`config.mk`:
```
export PLATFORM = asap7
export DESIGN_NAME = muldiv_wb_unit
export DESIGN_NICKNAME = d
export VERILOG_FILES = /design/src/rtl/muldiv_pkg.sv /design/src/rtl/muldiv_datapath.sv /design/src/rtl/muldiv_wb_unit.sv
export SDC_FILE = /design/constraint.sdc
export NUM_CORES = 1
export LEC_CHECK = 0
export BUFFER_PORTS_ARGS = -buffer_cell BUFx4_ASAP7_75t_R
export CORE_MARGIN = 1
export CORE_UTILIZATION = 25
export CORNER = BC
export DETAILED_ROUTE_END_ITERATION = 10
export PLACE_DENSITY_LB_ADDON = 0.1
export SYNTH_ARGS = -nofsm -noshare
export SYNTH_HDL_FRONTEND = slang
export SYNTH_SLANG_ARGS = --single-unit
```
`constraint.sdc`:
```
# times in ps, capacitances in fF
create_clock -name clk -period 310 [get_ports clk]
set_input_delay 62 -clock clk [delete_from_list [all_inputs] [get_ports clk]]
set_output_delay 62 -clock clk [all_outputs]
set_load 2 [all_outputs]
```
`src/rtl/muldiv_pkg.sv`:
```
// muldiv_pkg: op and state encodings shared by the iterative mul/div unit.
// Optional macro MULDIV_EARLY_OUT_EN enables early exit for multiplies.
package muldiv_pkg;

    localparam int DATA_W_DEF = 32;
    localparam int ADDR_W_DEF = 5;

    typedef enum logic [1:0] {
        OP_MUL   = 2'd0,
        OP_MULHU = 2'd1,
        OP_DIVU  = 2'd2,
        OP_REMU  = 2'd3
    } op_e;

    typedef enum logic [1:0] {
        ST_IDLE = 2'd0,
        ST_CALC = 2'd1,
        ST_WB   = 2'd2
    } state_e;

    function automatic logic is_div(input op_e op);
        return op[1];
    endfunction

endpackage

```
`src/rtl/muldiv_datapath.sv`:
```
// muldiv_datapath: shift-add multiplier and restoring divider, one bit per step.
// Optional macro MULDIV_EARLY_OUT_EN exposes the multiplier-exhausted flag.
module muldiv_datapath
    import muldiv_pkg::*;
#(
    parameter int DATA_W = DATA_W_DEF
) (
    input  logic                clk,
    input  logic                reset,
    input  logic                load,
    input  logic                step,
    input  logic                div_mode,
    input  logic [DATA_W-1:0]   src_a,
    input  logic [DATA_W-1:0]   src_b,
    output logic [2*DATA_W-1:0] product,
    output logic [DATA_W-1:0]   quotient,
    output logic [DATA_W-1:0]   remainder
`ifdef MULDIV_EARLY_OUT_EN
    ,
    output logic                mplier_zero
`endif
);

    logic [2*DATA_W-1:0] prod_q;
    logic [2*DATA_W-1:0] mcand_q;
    logic [DATA_W-1:0]   opb_q;
    logic [DATA_W-1:0]   quot_q;
    logic [DATA_W-1:0]   rem_q;
    logic [DATA_W:0]     rem_shift;
    logic [DATA_W:0]     rem_diff;
    logic                rem_ge;

    // rem_q < divisor always, so a borrow shows up in the top diff bit
    always_comb begin
        rem_shift = {rem_q, quot_q[DATA_W-1]};
        rem_diff  = rem_shift - {1'b0, opb_q};
        rem_ge    = ~rem_diff[DATA_W];
    end

    always_ff @(posedge clk or negedge reset) begin
        if (!reset) begin
            prod_q  <= '0;
            mcand_q <= '0;
            opb_q   <= '0;
            quot_q  <= '0;
            rem_q   <= '0;
        end else if (load) begin
            prod_q  <= '0;
            mcand_q <= {{DATA_W{1'b0}}, src_a};
            opb_q   <= src_b;
            quot_q  <= src_a;
            rem_q   <= '0;
        end else if (step) begin
            if (div_mode) begin
                rem_q  <= rem_ge ? rem_diff[DATA_W-1:0]
                                 : rem_shift[DATA_W-1:0];
                quot_q <= {quot_q[DATA_W-2:0], rem_ge};
            end else begin
                if (opb_q[0]) begin
                    prod_q <= prod_q + mcand_q;
                end
                mcand_q <= mcand_q << 1;
                opb_q   <= opb_q >> 1;
            end
        end
    end

    assign product   = prod_q;
    assign quotient  = quot_q;
    assign remainder = rem_q;

`ifdef MULDIV_EARLY_OUT_EN
    assign mplier_zero = (opb_q == '0);
`endif

endmodule

```
`src/rtl/muldiv_wb_unit.sv`:
```
// muldiv_wb_unit: FSM, iteration counter and RegisterFile write-port registers.
// Optional macro MULDIV_EARLY_OUT_EN ends multiplies once the multiplier is spent.
module muldiv_wb_unit
    import muldiv_pkg::*;
#(
    parameter int DATA_W = DATA_W_DEF,
    parameter int ADDR_W = ADDR_W_DEF,
    parameter int CNT_W  = 6
) (
    input  logic              clk,
    input  logic              reset,
    input  logic              start,
    input  logic [1:0]        op,
    input  logic [DATA_W-1:0] src_a,
    input  logic [DATA_W-1:0] src_b,
    input  logic [ADDR_W-1:0] rd_addr,
    output logic              busy,
    output logic              done,
    output logic              Write_Reg,
    output logic [ADDR_W-1:0] W_Addr,
    output logic [DATA_W-1:0] W_Data
);

    state_e              state;
    logic [CNT_W-1:0]    cnt;
    op_e                 op_q;
    logic [ADDR_W-1:0]   rd_q;
    logic [2*DATA_W-1:0] product;
    logic [DATA_W-1:0]   quotient;
    logic [DATA_W-1:0]   remainder;
    logic [DATA_W-1:0]   result;
    logic                load;
    logic                step;
    logic                last;

    assign load = (state == ST_IDLE) && start;
    assign step = (state == ST_CALC) && !last;

`ifdef MULDIV_EARLY_OUT_EN
    logic mplier_zero;
    assign last = (cnt == CNT_W'(DATA_W)) || (!is_div(op_q) && mplier_zero);
`else
    assign last = (cnt == CNT_W'(DATA_W));
`endif

    muldiv_datapath #(
        .DATA_W (DATA_W)
    ) u_dp (
        .clk       (clk),
        .reset     (reset),
        .load      (load),
        .step      (step),
        .div_mode  (is_div(op_q)),
        .src_a     (src_a),
        .src_b     (src_b),
        .product   (product),
        .quotient  (quotient),
        .remainder (remainder)
`ifdef MULDIV_EARLY_OUT_EN
        ,
        .mplier_zero (mplier_zero)
`endif
    );

    always_comb begin
        result = '0;
        unique case (op_q)
            OP_MUL:   result = product[DATA_W-1:0];
            OP_MULHU: result = product[2*DATA_W-1:DATA_W];
            OP_DIVU:  result = quotient;
            OP_REMU:  result = remainder;
        endcase
    end

    always_ff @(posedge clk or negedge reset) begin
        if (!reset) begin
            state     <= ST_IDLE;
            cnt       <= '0;
            op_q      <= OP_MUL;
            rd_q      <= '0;
            busy      <= 1'b0;
            done      <= 1'b0;
            Write_Reg <= 1'b0;
            W_Addr    <= '0;
            W_Data    <= '0;
        end else begin
            unique case (state)
                ST_IDLE: begin
                    if (start) begin
                        state <= ST_CALC;
                        cnt   <= '0;
                        op_q  <= op_e'(op);
                        rd_q  <= rd_addr;
                        busy  <= 1'b1;
                    end
                end
                ST_CALC: begin
                    if (last) begin
                        state     <= ST_WB;
                        done      <= 1'b1;
                        Write_Reg <= (rd_q != '0);
                        // x0 is never written; port keeps its last value
                        if (rd_q != '0) begin
                            W_Addr <= rd_q;
                            W_Data <= result;
                        end
                    end else begin
                        cnt <= cnt + CNT_W'(1);
                    end
                end
                ST_WB: begin
                    state     <= ST_IDLE;
                    busy      <= 1'b0;
                    done      <= 1'b0;
                    Write_Reg <= 1'b0;
                end
                default: state <= ST_IDLE;
            endcase
        end
    end

endmodule

```
==> impl_metrics.csv, run 1 <==
group,metric,value,unit
outcome,outcome,"finished with violations",
outcome,violated_checks,"setup timing",
hold_path,worst_hold_path_type,"in -> reg",
clock_network,ctsRootBufferMaster,"BUFx8",
sta,tightestPinTransition,215,ps
floorplanning,height_of_the_die,38.5,um
routing,detail_route.vias_per_cell,7.79,
sta,final-setup-viol-count,42,
sta,final_worst_path_period_need,322,ps
synth,register_area_share_after_synthesis,31.8,%
setup_path,critical_path.reg2reg.endpoint,"u_dp.remainder[29]",
clock_network,cts.reportedPaths.clkPinSlew,13,ps
setup_path,path_cells,"INVx4 -> AND2x4 -> FAx1 -> MAJx2 -> OA211x2 -> OR2x2 -> AO211x2 -> AO21x1 -> XNOR2x2 -> BUFx6f -> AND4x1 -> XNOR2x2 -> AO32x1",
routing,drt-pass1-iter-count,4,
routing,drt-m2-wl,4.54,mm
final_layout,synthToLayoutAreaGrowth,18.0,%
floorplanning,core,0.00132,sq mm
final_layout,reg_area,106,sq um
setup_path,crit_family,"compound AO/OA/AOI/OAI gates",
sta,grt_setup_unrepaired,"yes",
sta,slew-limit-headroom,32.7,%
final_layout,fin_nets,3082,
floorplanning,design.die.area,0.00148,sq mm
clock_network,number_of_buffers_added_by_the_clock_tree_synthesis_step,20,
place,numPortBuffers,113,
sta,fmax_achieved,3100,MHz
place,pre_cts_ws,-13.4,ps
setup_path,worst-setup-path-type,"reg -> reg",
setup_path,timing.critical_path.buf_inv,2,
clock_network,clk_latency,77,ps
clock_network,depth_of_the_cts_h_tree,1,
setup_path,reg2reg_from,"u_dp.opb_q[0]",
clock_network,cts_num_sinks,279,
setup_path,rr_worst_depth,13,
final_layout,final.fill_count,6149,
setup_path,critical_path_s_most_frequent_cell,"XNOR2x2",
setup_path,end_kind,"flip-flop",
setup_path,regToRegSetupSlack,-12,ps
floorplanning,core.rowCount,134,
synth,synth-warning-count,1,
final_layout,drive_above_1_share,44.5,%
routing,wl_m4,433,um
setup_path,critPathLaunchType,"flip-flop",
place,area_of_placed_instances,379,sq um
final_layout,insertedDiodeCount,0,
final_layout,finish.instance_area,392,sq um
grt,grt.overflow.total,0,
synth,yosys.cell_types.count,47,
power,power-per-cell-area,37600,mW/mm^2
run,cap_viol_max_count,0,
synth,mappedNetlistArea,332,sq um
synth,post_synth_inst_count,2459,
routing,vias,26200,
clock_network,cts_tree,"built",
sta,finClkSkew,12.1,ps
power,static-leakage-power,0.242,uW
place,place.detailed.hpwl,8.53,mm
setup_path,cp_max_fo,5,
routing,m3_wirelength,5.55,mm
routing,ant_nets_after_route,0,
power,irDropWorstVdd,7.30,mV
routing,wl_per_cell,3.19,um
grt,grt_max_degree,65,
setup_path,critical_path_arrival,377,ps
grt,first_global_vias,23100,
routing,wl,10.7,mm
setup_path,crit_path_top_delay_cell,"DFFASRHQNx1",
grt,grt_pass1_wl,15.1,mm
floorplanning,ioPinCount,114,
setup_path,slowest_delay,51,ps
hold_path,worstHoldStart,"rd_addr[2]",
floorplanning,dieWidth,38.5,um
routing,detailed_route_drc_error_count,0,
sta,min_period_over_period,104,%
synth,avgSynthCellArea,0.135,sq um
synth,synthArstFlopShare,100,%
synth,ys_ff_latch,279,
hold_path,count_of_cells_along_the_worst_hold_path,2,
grt,grt_util_all_layers,8.41,%
setup_path,cp_data_required_time,365,ps
routing,drtIter0Drc,574,
final_layout,multi_input_combinational_cell_area,203,sq um
floorplanning,floorplan.initialDensity,25.2,%
synth,yosys_most_used_dff,"DFFASRHQNx1",
place,routabilityCongestion,0.577,
sta,postLayoutSetupSlackWorst,-12.4,ps
sta,timing.final.hold_violations,0,
hold_path,hold-path-endpoint,"rd_q[2]",
clock_network,clockBufferDepth,3,
sta,final-max-slew-violation-count,0,
==> worst max-delay path by stage <==
stage	start	endpoint	slack [ps]	depth (start not counted)
after floorplan	u_dp.opb_q[0]	u_dp.remainder[30]	-19	14
after global placement	u_dp.opb_q[0]	u_dp.remainder[29]	-13	13
after detailed placement	u_dp.opb_q[0]	u_dp.remainder[29]	-13	13
after CTS	u_dp.product[0]	u_dp.product[56]	-10	12
after global routing	u_dp.opb_q[0]	u_dp.remainder[15]	-22	13
final	u_dp.opb_q[0]	u_dp.remainder[29]	-12	13
==> synth_stat cells (all sizes together) (44+ instances only) <==
| cell type | number | area (sq um) |
|---|---|---|
| OA211 | 193 | 22.5 |
| OR2 | 57 | 4.99 |
| NOR2 | 44 | 3.85 |
| MAJ | 49 | 6.43 |
| OAI22 | 46 | 6.71 |
| AND4 | 61 | 6.24 |
| XNOR2 | 118 | 19.1 |
| OA21 | 131 | 13.4 |
| OAI21 | 46 | 5.37 |
| NAND2 | 210 | 18.4 |
| INV | 158 | 6.93 |
| AND3 | 85 | 7.44 |
| XOR2 | 103 | 16.5 |
| AND2 | 133 | 11.7 |
| AOI21 | 150 | 17.5 |
| AO21 | 141 | 12.3 |
| DFFASRHQN | 279 | 106 |
| BUF | 229 | 17.9 |
| OR3 | 69 | 6.04 |
==> worst reg2reg max path, stage by stage (launching register included) <==
cell,delay (ps)
DFFASRHQNx1,51
INVx4,9
AND2x4,15
FAx1,17
MAJx2,26
OA211x2,22
OR2x2,21
AO211x2,21
AO21x1,17
XNOR2x2,27
BUFx6f,18
AND4x1,23
XNOR2x2,22
AO32x1,18
==> area by class of cell <==
class | instances | area share (%)
multi-input combinational | 1792 | 51.7
sequential | 279 | 27.0
timing repair buffer | 476 | 11.8
tie | 279 | 3.11
tap | 336 | 2.50
clock buffer | 30 | 1.99
inverter | 158 | 1.78
clock inverter | 6 | 0.208
==> layer usage <==
layer | up-vias | track usage, % | share of wire, %
M1 | 9428 | - | -
M2 | 15600 | 20.2 | 42
M3 | 977 | 18.3 | 52
M4 | 135 | 0.938 | 4.0
M5 | 2 | 1.09 | 1.7
M6 | 0 | 0 | 0
M7 | - | 0 | 0
==> repair_timing <==
action / CTS / global route
hold buffers: 4 / 0
endpoints found under the hold margin: 21 / 0
gates cloned: 0 / 2
setup buffers: 23 / 13
gates resized for setup: 13 / 20
pin swaps: 49 / 49
endpoints found under the setup margin: 45 / 59
==> power by group <==
group | leakage, uW | switching (uW) | internal, uW | total (uW)
Sequential | 0.0327 | 664 | 2210 | 2880
Clock | 0.00820 | 584 | 719 | 1300
Combinational | 0.201 | 5030 | 5550 | 10600
==> stage by stage <==
| step | utilization [%] | std cells | TNS, ps | power [uW] | hold WS [ps] |
|---|---|---|---|---|---|
| 3_3_place_gp | 28.8 | 3278 | -167 | 13100 | 38.9 |
| 5_1_grt | 29.8 | 3356 | -690 | 15300 | 2.41 |
| 3_5_place_dp | 28.8 | 3278 | -191 | 13100 | 39.5 |
| 2_1_floorplan | - | 2737 | -343 | 10900 | 37.1 |
| 4_1_cts | 29.6 | 3341 | -101 | 14600 | 1.29 |
| 6_report | 29.8 | 3356 | -245 | 14800 | 9.01 |
==> flip-flops by register name (all words and copies together) (netlist names), 2 cells and up <==
name            flops
u_dp.remainder     32
u_dp.product       64
state               2
u_dp.opb_q         32
rd_q                5
u_dp.mcand_q       64
W_Data             32
cnt                 6
op_q                2
u_dp.quotient      32
W_Addr              5
==> cells in the final DEF (no fill, tap or decap), types with 10 or more instances in the layout <==
cell type and instances:
AO21x1 131, XOR2x2 103, OA21x2 131, AND4x1 60, AOI211x1 12, AOI21x1 150
XNOR2x2 109, OR4x1 13, NAND3x1 20, TIEHIx1 279, NAND2x1 209, BUFx6f 46
BUFx16f 18, AND3x1 83, AND2x2 125, AO21x2 10, DFFASRHQNx1 279, NOR2x1 40
AO221x1 21, BUFx4 112, OR2x2 57, OAI21x1 46, BUFx3 310, OA22x2 12
OA211x2 193, MAJx2 49, INVx1 155, AO32x1 35, OAI22x1 46, AO22x1 11
OR3x1 68
==> cell families (layout without fill, tap and decap cells) <==
| group | after synthesis | count (layout) | synth area share, % |
|---|---|---|---|
| XOR/XNOR | 221 | 221 | 10.7 |
| adder cells (fa/ha/maj) | 51 | 51 | 2.06 |
| AND/OR/NAND/NOR | 693 | 693 | 19.0 |
| AO/OA/AOI/OAI | 827 | 827 | 28.9 |
| flip-flops | 279 | 279 | 31.8 |
| other | 1 | 279 | 0.0132 |
| buffers and inverters | 387 | 670 | 7.48 |
No activity file was read; power rests on OpenSTA's default activity.
==> run 2, diff against run 1 <==
--- a/config.mk
+++ b/config.mk
@@ -6,6 +6,8 @@
 export NUM_CORES = 1
 export LEC_CHECK = 0
 export BUFFER_PORTS_ARGS = -buffer_cell BUFx4_ASAP7_75t_R
+export CELL_PAD_IN_SITES_DETAIL_PLACEMENT = 1
+export CELL_PAD_IN_SITES_GLOBAL_PLACEMENT = 1
 export CORE_MARGIN = 1
 export CORE_UTILIZATION = 25
 export CORNER = BC
@@ -14,3 +16,4 @@
 export SYNTH_ARGS = -nofsm -noshare
 export SYNTH_HDL_FRONTEND = slang
 export SYNTH_SLANG_ARGS = --single-unit
+export TNS_END_PERCENT = 5
==> constraint.sdc (replaced) <==
# times in ps, capacitances in fF
create_clock -name clk -period 269 [get_ports clk]
set_input_delay 53.8 -clock clk [delete_from_list [all_inputs] [get_ports clk]]
set_output_delay 53.8 -clock clk [all_outputs]
set_load 2 [all_outputs]
==> run 2 against run 1 <==
Against the previous run: the run still ends with setup timing unresolved; core utilization increased by 1.5 points; worst hold slack got worse by 1.2 ps; worst setup slack worse by 47 ps; wire length is 1.1% higher; first-iteration DRC count decreased by 12%; final cell count increased by 6.7%; clock power increased by 17%; combinational power is 22% higher; critical endpoint is now u_dp.product[60]; cell area grew 4.9%; largest power group unchanged; die area is the same; largest cell class unchanged; via count grew 1.8%.
==> impl_metrics.csv, run 2 (synthesis results as in run 1) <==
group,metric,value,unit
setup_path,critical_path_s_most_frequent_cell,"MAJx2",
setup_path,cp_max_fo,5,
setup_path,worstSetupPathDepth,12,
place,routabilityCongestion,0.567,
setup_path,crit_family,"simple AND/OR/NAND/NOR gates",
setup_path,rr_worst_depth,12,
grt,grt.m3_usage,19.1,%
grt,grt_pass1_wl,15.6,mm
floorplanning,ioPinCount,114,
final_layout,fin_nets,3308,
power,static-leakage-power,0.260,uW
setup_path,slowest_delay,45,ps
setup_path,critical_path_arrival,384,ps
sta,min_period_over_period,122,%
routing,drt-pass1-iter-count,4,
power,irDropWorstVdd,9.83,mV
sta,final-setup-viol-count,111,
sta,setup_total_negative_slack,-3247,ps
clock_network,depth_of_the_cts_h_tree,1,
routing,ant_nets_after_route,0,
grt,grt.overflow.total,0,
floorplanning,core.rowCount,134,
place,numPortBuffers,113,
routing,vias,26600,
floorplanning,dieWidth,38.5,um
grt,grt.m4_usage,0.946,%
power,power-per-cell-area,43000,mW/mm^2
place,pre_cts_ws,-59.9,ps
power,switching_share,41.4,%
sta,postLayoutSetupSlackWorst,-59.2,ps
place,place.detailed.hpwl,8.73,mm
sta,finClkSkew,13.1,ps
clock_network,ctsRootBufferMaster,"BUFx8",
power,power.share.combinational,73.0,%
setup_path,end_kind,"flip-flop",
outcome,violated_checks,"setup timing",
sta,fmax_achieved,3050,MHz
routing,drtIter0Drc,506,
routing,wl_per_cell,3.02,um
clock_network,cts_tree,"built",
clock_network,clockBufferDepth,3,
sta,grt_setup_unrepaired,"yes",
final_layout,final_common_cell,"BUFx3",
setup_path,timing.critical_path.buf_inv,0,
clock_network,cts.reportedPaths.clkPinSlew,14,ps
power,power_frac_clock,8.6,%
hold_path,worst_hold_path_type,"in -> async",
setup_path,regToRegSetupSlack,-59,ps
sta,slew-limit-headroom,23.5,%
final_layout,layout.cells.most_common_list,"BUFx3, DFFASRHQNx1, TIEHIx1, NAND2x1, OA211x2",
grt,grt_max_degree,65,
setup_path,critPathLaunchType,"flip-flop",
place,area_of_placed_instances,400,sq um
outcome,outcome,"finished with violations",
grt,grt_util_all_layers,8.59,%
routing,detailed_route_drc_error_count,0,
sta,final_worst_path_period_need,328,ps
final_layout,layout.cells.non_filler,3582,
final_layout,final.fill_count,7281,
final_layout,drive_above_1_share,48.3,%
sta,final-max-slew-violation-count,0,
clock_network,clk_latency,80,ps
power,power_report.internal_total,10400,uW
sta,timing.final.hold_violations,0,
floorplanning,floorplan.initialDensity,25.2,%
setup_path,path_cells,"NOR2x1 -> FAx1 -> MAJx2 -> MAJx2 -> OA211x2 -> OR4x1 -> AO31x2 -> AND4x1 -> OR3x1 -> XOR2x2 -> AND3x1 -> OA21x2",
power,p_seq_share,18.4,%
floorplanning,design.die.area,0.00148,sq mm
floorplanning,core,0.00132,sq mm
routing,detail_route.vias_per_cell,7.43,
sta,tightestPinTransition,245,ps
clock_network,cts_num_sinks,279,
clock_network,number_of_buffers_added_by_the_clock_tree_synthesis_step,20,
floorplanning,height_of_the_die,38.5,um
setup_path,cp_data_required_time,325,ps
grt,first_global_vias,24800,
place,place_inst,3518,
run,cap_viol_max_count,0,
final_layout,insertedDiodeCount,0,
routing,wl,10.8,mm
final_layout,synthToLayoutAreaGrowth,23.9,%
setup_path,crit_path_top_delay_cell,"DFFASRHQNx1",
grt,most_utilized_layer_in_the_global_route_result,"M2",
final_layout,finish.instance_area,412,sq um
setup_path,worst-setup-path-type,"reg -> reg",
power,total_switching_power,7330,uW
grt,grt_use_m2,20.1,%
run 2: layer usage:
layer	vias to the layer above	routed length (um)
M1	9877	-
M2	15800	4520
M3	845	5720
M4	117	396
M5	0	193
M6	0	0
M7	-	0
run 2: cell type report:
type / instances / area [sq um] / share of cell area (%)
Tie cell: 279 / 12.2 / 2.96
Timing Repair Buffer: 702 / 65.8 / 16.0
Clock buffer: 31 / 7.93 / 1.93
Tap cell: 336 / 9.80 / 2.38
Sequential cell: 279 / 106 / 25.7
Multi-Input combinational cell: 1792 / 202 / 49.2
Clock inverter: 5 / 0.904 / 0.219
Inverter: 158 / 6.98 / 1.70
run 2: final timing paths:
check                                      from                to
max in group asynchronous                 reset         W_Addr[1]
worst max-delay path            u_dp.mcand_q[0]  u_dp.product[60]
min in group clk                     rd_addr[1]           rd_q[1]
worst max register to register  u_dp.mcand_q[0]  u_dp.product[60]
worst min-delay path                      reset  u_dp.product[37]
worst min register to register             done              done
run 2: worst reg2reg max path, delay by kind of cell (launching register included):
family	cells	stage delay (ps)
simple gates	5	103
fa+ha+maj	3	66
compound gates	3	65
flops	1	45
xor+xnor	1	27
run 2: power by group through the flow:
| stage | Sequential (uW) | Combinational (uW) | Clock (uW) |
|---|---|---|---|
| finish | 3260 | 12900 | 1520 |
| global route | 3320 | 13500 | 1600 |
| CTS | 3270 | 13000 | 1560 |
| detailed placement | 3300 | 12800 | 0 |
| global placement | 3300 | 12700 | 0 |
| floorplan | 3010 | 9590 | 0 |
run 2: what timing repair did:
action | 4_1_cts | 5_1_grt
setup buffers | 7 | 1
setup endpoints to repair | 127 | 128
gates resized for setup | 25 | 3
cloned | 1 | 0
pin swaps | 59 | 11
hold endpoints to repair | 51 | 0
hold buffers | 19 | 0
run 2: stage by stage:
step	power, uW	hold WS (ps)	utilization, %
after CTS	17800	0.373	31.3
final	17700	7.82	31.3
after global placement	16000	38.1	30.4
after floorplan	12600	36.9	-
after detailed placement	16100	38.9	30.4
after global routing	18400	2.17	31.3
